### config.mk
export PLATFORM = ihp-sg13g2
export DESIGN_NAME = pet_cmd_arbiter
export DESIGN_NICKNAME = d
export VERILOG_FILES = /design/src/rtl/pet_cmd_arbiter.sv
export SDC_FILE = /design/constraint.sdc
export NUM_CORES = 1
export LEC_CHECK = 0
export ABC_AREA = 0
export BUFFER_PORTS_ARGS = -buffer_cell sg13g2_buf_4
export CORE_ASPECT_RATIO = 0.7
export CORE_MARGIN = 17
export CORE_UTILIZATION = 35
export DETAILED_ROUTE_END_ITERATION = 10
export GPL_ROUTABILITY_DRIVEN = 0
export PLACE_DENSITY = 0.66
export RECOVER_POWER = 50
export SYNTH_ARGS = -nofsm -noshare
export SYNTH_HDL_FRONTEND = slang
export SYNTH_SLANG_ARGS = --single-unit
### constraint.sdc
create_clock -name clk -period 2.2 [get_ports clk]
set_clock_uncertainty 0.05 [all_clocks]
set_input_delay 0.33 -clock clk [delete_from_list [all_inputs] [get_ports clk]]
set_output_delay 0.33 -clock clk [all_outputs]
set_load 0.02 [all_outputs]
### src/rtl/pet_cmd_arbiter.sv
// Latches one-shot pushbutton requests and issues one command at a time to the pet FSM.
// Latency: request edge to cmd_valid is 2 cycles; cooldown of COOLDOWN_MS tick_ms strobes after each accept.
// Backpressure: cmd_code is held while cmd_ready is low; new edges keep latching. Define PET_ARB_TEST_EN to arbitrate req[4].
module pet_cmd_arbiter #(
    parameter int COOLDOWN_MS = 200
) (
    input  logic       clk,
    input  logic       rst,
    input  logic       tick_ms,
    input  logic [4:0] req,
    input  logic       cmd_ready,
    output logic       cmd_valid,
    output logic [2:0] cmd_code,
    output logic [4:0] pending,
    output logic       busy,
    output logic [7:0] drop_cnt
);

    typedef enum logic [1:0] {
        S_IDLE  = 2'd0,
        S_GRANT = 2'd1,
        S_COOL  = 2'd2
    } state_t;

    typedef enum logic [1:0] {
        RR_SLEEP = 2'd0,
        RR_FEED  = 2'd1,
        RR_PLAY  = 2'd2
    } rr_t;

    localparam logic [2:0] CODE_NONE  = 3'd0;
    localparam logic [2:0] CODE_AWAKE = 3'd1;
    localparam logic [2:0] CODE_SLEEP = 3'd2;
    localparam logic [2:0] CODE_FEED  = 3'd3;
    localparam logic [2:0] CODE_PLAY  = 3'd4;
    localparam logic [2:0] CODE_TEST  = 3'd5;
    localparam logic [7:0] CD_LOAD    = 8'(COOLDOWN_MS);

`ifdef PET_ARB_TEST_EN
    localparam logic [4:0] REQ_MASK = 5'b11111;
`else
    localparam logic [4:0] REQ_MASK = 5'b01111;
`endif

    state_t      state_q, state_d;
    rr_t         rr_q, rr_d;
    logic [4:0]  req_q_q, req_q_d;
    logic [4:0]  pending_q, pending_d;
    logic [2:0]  code_q, code_d;
    logic [7:0]  cnt_q, cnt_d;
    logic [7:0]  drop_q, drop_d;

    logic [4:0]  req_rise;
    logic [4:0]  clr_vec;
    logic [4:0]  drop_hit;
    logic [2:0]  drop_num;
    logic [8:0]  drop_sum;
    logic        hs;
    logic        test_hit;
    logic [2:0]  win_code;
    rr_t         win_rr;

`ifdef PET_ARB_TEST_EN
    assign test_hit = pending_q[4];
`else
    assign test_hit = 1'b0;
`endif

    // Pending latch and drop counter; a new edge on the same cycle as its grant survives.
    always_comb begin
        req_q_d  = req;
        req_rise = req & ~req_q_q & REQ_MASK;
        hs       = (state_q == S_GRANT) && cmd_ready;
        clr_vec  = '0;
        if (hs) begin
            case (code_q)
                CODE_AWAKE: clr_vec[0] = 1'b1;
                CODE_SLEEP: clr_vec[1] = 1'b1;
                CODE_FEED:  clr_vec[2] = 1'b1;
                CODE_PLAY:  clr_vec[3] = 1'b1;
                CODE_TEST:  clr_vec[4] = 1'b1;
                default:    clr_vec    = '0;
            endcase
        end
        pending_d = ((pending_q & ~clr_vec) | req_rise) & REQ_MASK;
        drop_hit  = req_rise & pending_q & ~clr_vec;
        drop_num  = '0;
        for (int i = 0; i < 5; i++) begin
            drop_num = drop_num + {2'b00, drop_hit[i]};
        end
        drop_sum = {1'b0, drop_q} + {6'b000000, drop_num};
        drop_d   = drop_sum[8] ? 8'hFF : drop_sum[7:0];
    end

    // Winner: test, then awake, then round-robin starting at rr_q.
    always_comb begin
        win_code = CODE_NONE;
        win_rr   = rr_q;
        if (test_hit) begin
            win_code = CODE_TEST;
        end else if (pending_q[0]) begin
            win_code = CODE_AWAKE;
        end else begin
            case (rr_q)
                RR_FEED: begin
                    if (pending_q[2]) begin
                        win_code = CODE_FEED;  win_rr = RR_PLAY;
                    end else if (pending_q[3]) begin
                        win_code = CODE_PLAY;  win_rr = RR_SLEEP;
                    end else if (pending_q[1]) begin
                        win_code = CODE_SLEEP; win_rr = RR_FEED;
                    end
                end
                RR_PLAY: begin
                    if (pending_q[3]) begin
                        win_code = CODE_PLAY;  win_rr = RR_SLEEP;
                    end else if (pending_q[1]) begin
                        win_code = CODE_SLEEP; win_rr = RR_FEED;
                    end else if (pending_q[2]) begin
                        win_code = CODE_FEED;  win_rr = RR_PLAY;
                    end
                end
                default: begin
                    if (pending_q[1]) begin
                        win_code = CODE_SLEEP; win_rr = RR_FEED;
                    end else if (pending_q[2]) begin
                        win_code = CODE_FEED;  win_rr = RR_PLAY;
                    end else if (pending_q[3]) begin
                        win_code = CODE_PLAY;  win_rr = RR_SLEEP;
                    end
                end
            endcase
        end
    end

    always_comb begin
        state_d = state_q;
        code_d  = code_q;
        cnt_d   = cnt_q;
        rr_d    = rr_q;
        case (state_q)
            S_IDLE: begin
                if (|pending_q) begin
                    state_d = S_GRANT;
                    code_d  = win_code;
                    rr_d    = win_rr;
                end
            end
            S_GRANT: begin
                if (cmd_ready) begin
                    code_d = CODE_NONE;
                    if (COOLDOWN_MS > 0) begin
                        cnt_d   = CD_LOAD;
                        state_d = S_COOL;
                    end else begin
                        state_d = S_IDLE;
                    end
                end
            end
            S_COOL: begin
                // Leave on the edge that consumes the final strobe.
                if (tick_ms) begin
                    if (cnt_q <= 8'd1) begin
                        cnt_d   = 8'd0;
                        state_d = S_IDLE;
                    end else begin
                        cnt_d = cnt_q - 8'd1;
                    end
                end
            end
            default: state_d = S_IDLE;
        endcase
    end

    always_ff @(posedge clk or negedge rst) begin
        if (!rst) begin
            state_q   <= S_IDLE;
            rr_q      <= RR_SLEEP;
            req_q_q   <= '0;
            pending_q <= '0;
            code_q    <= CODE_NONE;
            cnt_q     <= '0;
            drop_q    <= '0;
        end else begin
            state_q   <= state_d;
            rr_q      <= rr_d;
            req_q_q   <= req_q_d;
            pending_q <= pending_d;
            code_q    <= code_d;
            cnt_q     <= cnt_d;
            drop_q    <= drop_d;
        end
    end

    assign cmd_valid = (state_q == S_GRANT);
    assign cmd_code  = code_q;
    assign pending   = pending_q;
    assign busy      = (state_q != S_IDLE);
    assign drop_cnt  = drop_q;

endmodule

==> metrics <==
outcome=completed; CTS Hold Bufs=0; Worst R2R Path Depth=8; hold-critical path depth=2; Power Total=2.053 mW; Hold WC Path Type=in2reg; worst r2r src=state_q[1]; critical path class=in2reg; P_leak=323.9 nW; vias in the first global route=1485; pwr/cell area=~570 nW/um^2; worst-path maximum fanout=6; Layout area overhead=13.85%; type of origin of the critical path=primary input; setup bufs post-CTS=0; Total GRT Usage=0.04789; Slew Limit Fails=0; max-fanout violation count=0; Final #Nets=246; placed cell area=3487 sq um; RSZ-0062 raised after global routing=no; # IOs=27; Finished Layout Cells=roughly 240; global-route wire length before repair=8820 um; CTS tree=done; Detail Route Antenna Nets=0; Core Area=8528 sq um; Worst Hold End=state_q[0]; setup TNS=0 ns; share of layout cells above drive strength 1=0.1441; WL final=between 5000 and 6000 um; number of synthesized register bits=31; clock buffers created by TritonCTS=9; Final min period=~1.8 ns; cell area after synthesis=roughly 3200 sq um; Clock transition at path regs=0.04 ns; f_max=545.2 MHz; hold wc startpoint=cmd_ready; PostCTS Resize Cnt=0; Hold Fails Final Rpt=0; Data arrival, critical path=1.89 ns; # setup viols final=0; Seq/Total Area, Yosys=0.4811; wire per inst=22.82 um; Distinct cells, synth=35; multi-input logic area=1452 sq um; Slew @ Worst Pin=0.3746 ns; syn avg cell area=15.86 sq um; antenna cells=0; Via density=6.178; via count=between 1000 and 1500; total gr overflow=0; Slew headroom=0.8506; # Taps=0; Worst-Skew Late Latency=0.22 ns; max_cap viols=0; Crit. End Element=flop; period utilization=0.8337; post-synthesis cell count=199; hpwl dp=4151 um; worst reg-to-reg setup slack=about 0.45 ns; largest net degree at the start of global routing=9; RR Endpoint=drop_cnt[5]; required time of the critical path=2.25 ns; CTS sink cnt=31; pre-CTS setup slack=0.2734 ns; # rows=20; initial antenna violation count=0; Die X=147.5 um; Design Area, Final=3594 sq um; Max VDD drop=7.986 mV; H-Tree Depth=3; port buffer count=24; Post-Syn Nets=208; Filler Cells Inserted=528; clk buf depth=2; dpl cells=226; Initial Util=0.3702; Ys Warns=1; Die ar.=16740 sq um; Residual DRC=0; Setup WS post-layout=approximately 0.37 ns; Die H=approximately 110 um; 1st-iter DRT viols=93; drt first pass iters=4; register area=1519 sq um; root buffer cell=buf_4
==> cell families (layout without fill, tap and decap cells) <==
logic type      after synthesis  after routing  synth area share
xor+xnor                      6              6           0.02759
simple gates                 86             86            0.2581
flops                        31             31            0.4811
buf+inv                      24             61           0.05690
other cells                   1              1          0.002299
mux                           3              3           0.01724
compound gates               48             48            0.1568
==> sequential cells by signal (all words and copies together) (netlist names) <==
register	count
drop_cnt	8
cmd_code	3
rr_q	2
pending	4
state_q	2
cnt_q	8
req_q_q	4
==> layout make-up <==
class,count,area share
flip-flops and latches,31,0.4225
multi-input cells,143,0.4038
repair buffers,32,0.1050
clock buffers,9,0.03635
inverters,19,0.02877
tie cells,1,0.002019
clock inverters,1,0.001514
==> cells in the final DEF, fill, tap and decap left out, types with 4 or more instances in the layout <==
master	netlist	routed
inv_1	19	20
nor2b_1	6	6
a22oi_1	8	8
nand4_1	4	4
or2_1	5	5
dfrbpq_1	31	31
nor4_1	4	4
nand3_1	7	7
buf_1	2	12
o21ai_1	20	20
a21o_1	8	8
a21oi_1	9	9
dlygate4sd2_1	0	4
and2_1	5	5
xnor2_1	6	6
buf_4	1	25
nand2_1	19	19
nor2_1	12	12
nor3_1	7	7
==> worst max path at each step <==
stage	end	cells after the start	from
finish	drop_cnt[5]	9	req[2]
global route	drop_cnt[5]	8	state_q[1]
CTS	drop_cnt[5]	7	pending[2]
detailed placement	drop_cnt[5]	9	cmd_ready
global placement	drop_cnt[5]	9	req[2]
floorplan	drop_cnt[5]	8	req[2]
==> worst max-delay path, cell delays in order <==
cell	delay, ns
dlygate4sd2_1	0.18
nor2b_2	0.11
and2_1	0.12
nand4_1	0.16
a21o_2	0.19
a221oi_1	0.19
o21ai_1	0.25
nor3_2	0.17
mux2_1	0.19
==> through the flow <==
stage	hold WS, ns	util
CTS	0.1320	0.4249
global placement	0.2459	0.4089
detailed placement	0.2597	0.4089
global route	0.2144	0.4215
floorplan	0.2282	-
finish	0.2358	0.4215
==> per-layer routing <==
metal / up-vias / track usage / wire (um)
Metal5: - / 0 / 0
Metal4: 0 / 0 / 63
Metal3: 17 / 0.08412 / 2681
Metal2: 649 / 0.1106 / 2641
Metal1: 792 / - / -
==> synthesized netlist by cell type <==
| master | number | share of area |
|---|---|---|
| mux2_1 | 3 | 0.017 |
| a21o_1 | 8 | 0.032 |
| tielo | 1 | 0.0023 |
| nand3_1 | 7 | 0.020 |
| nor2b_2 | 1 | 0.0040 |
| a21o_2 | 1 | 0.0046 |
| nor2b_1 | 6 | 0.017 |
| nor3_2 | 2 | 0.010 |
| nor2_2 | 1 | 0.0034 |
| a21oi_1 | 9 | 0.026 |
| a22oi_1 | 8 | 0.027 |
| or2_1 | 5 | 0.014 |
| buf_4 | 1 | 0.0046 |
| or3_1 | 2 | 0.0080 |
| buf_8 | 2 | 0.015 |
| nand2_1 | 19 | 0.044 |
| nand3b_1 | 1 | 0.0040 |
| a221oi_1 | 2 | 0.0092 |
| buf_1 | 2 | 0.0046 |
| nor2_1 | 12 | 0.028 |
| dfrbpq_1 | 31 | 0.48 |
| xnor2_1 | 6 | 0.028 |
| nor4_2 | 1 | 0.0069 |
| or4_2 | 1 | 0.0052 |
| nor4_1 | 4 | 0.014 |
| o21ai_1 | 20 | 0.057 |
| inv_1 | 19 | 0.033 |
| nand4_1 | 4 | 0.014 |
| and2_1 | 5 | 0.014 |
| and3_1 | 3 | 0.012 |
| nor3_1 | 7 | 0.020 |
| or2_2 | 1 | 0.0034 |
| and2_2 | 1 | 0.0034 |
| nand2b_1 | 1 | 0.0029 |
| or4_1 | 2 | 0.0092 |
==> power by group <==
| group | switching, mW | internal (mW) | total, mW |
|---|---|---|---|
| Clock | 0.133 | 0.151 | 0.284 |
| Sequential | 0.128 | 0.991 | 1.12 |
| Combinational | 0.356 | 0.293 | 0.650 |
| Total | 0.617 | 1.44 | 2.05 |
Note: power is estimated with default switching activity, not from simulation.
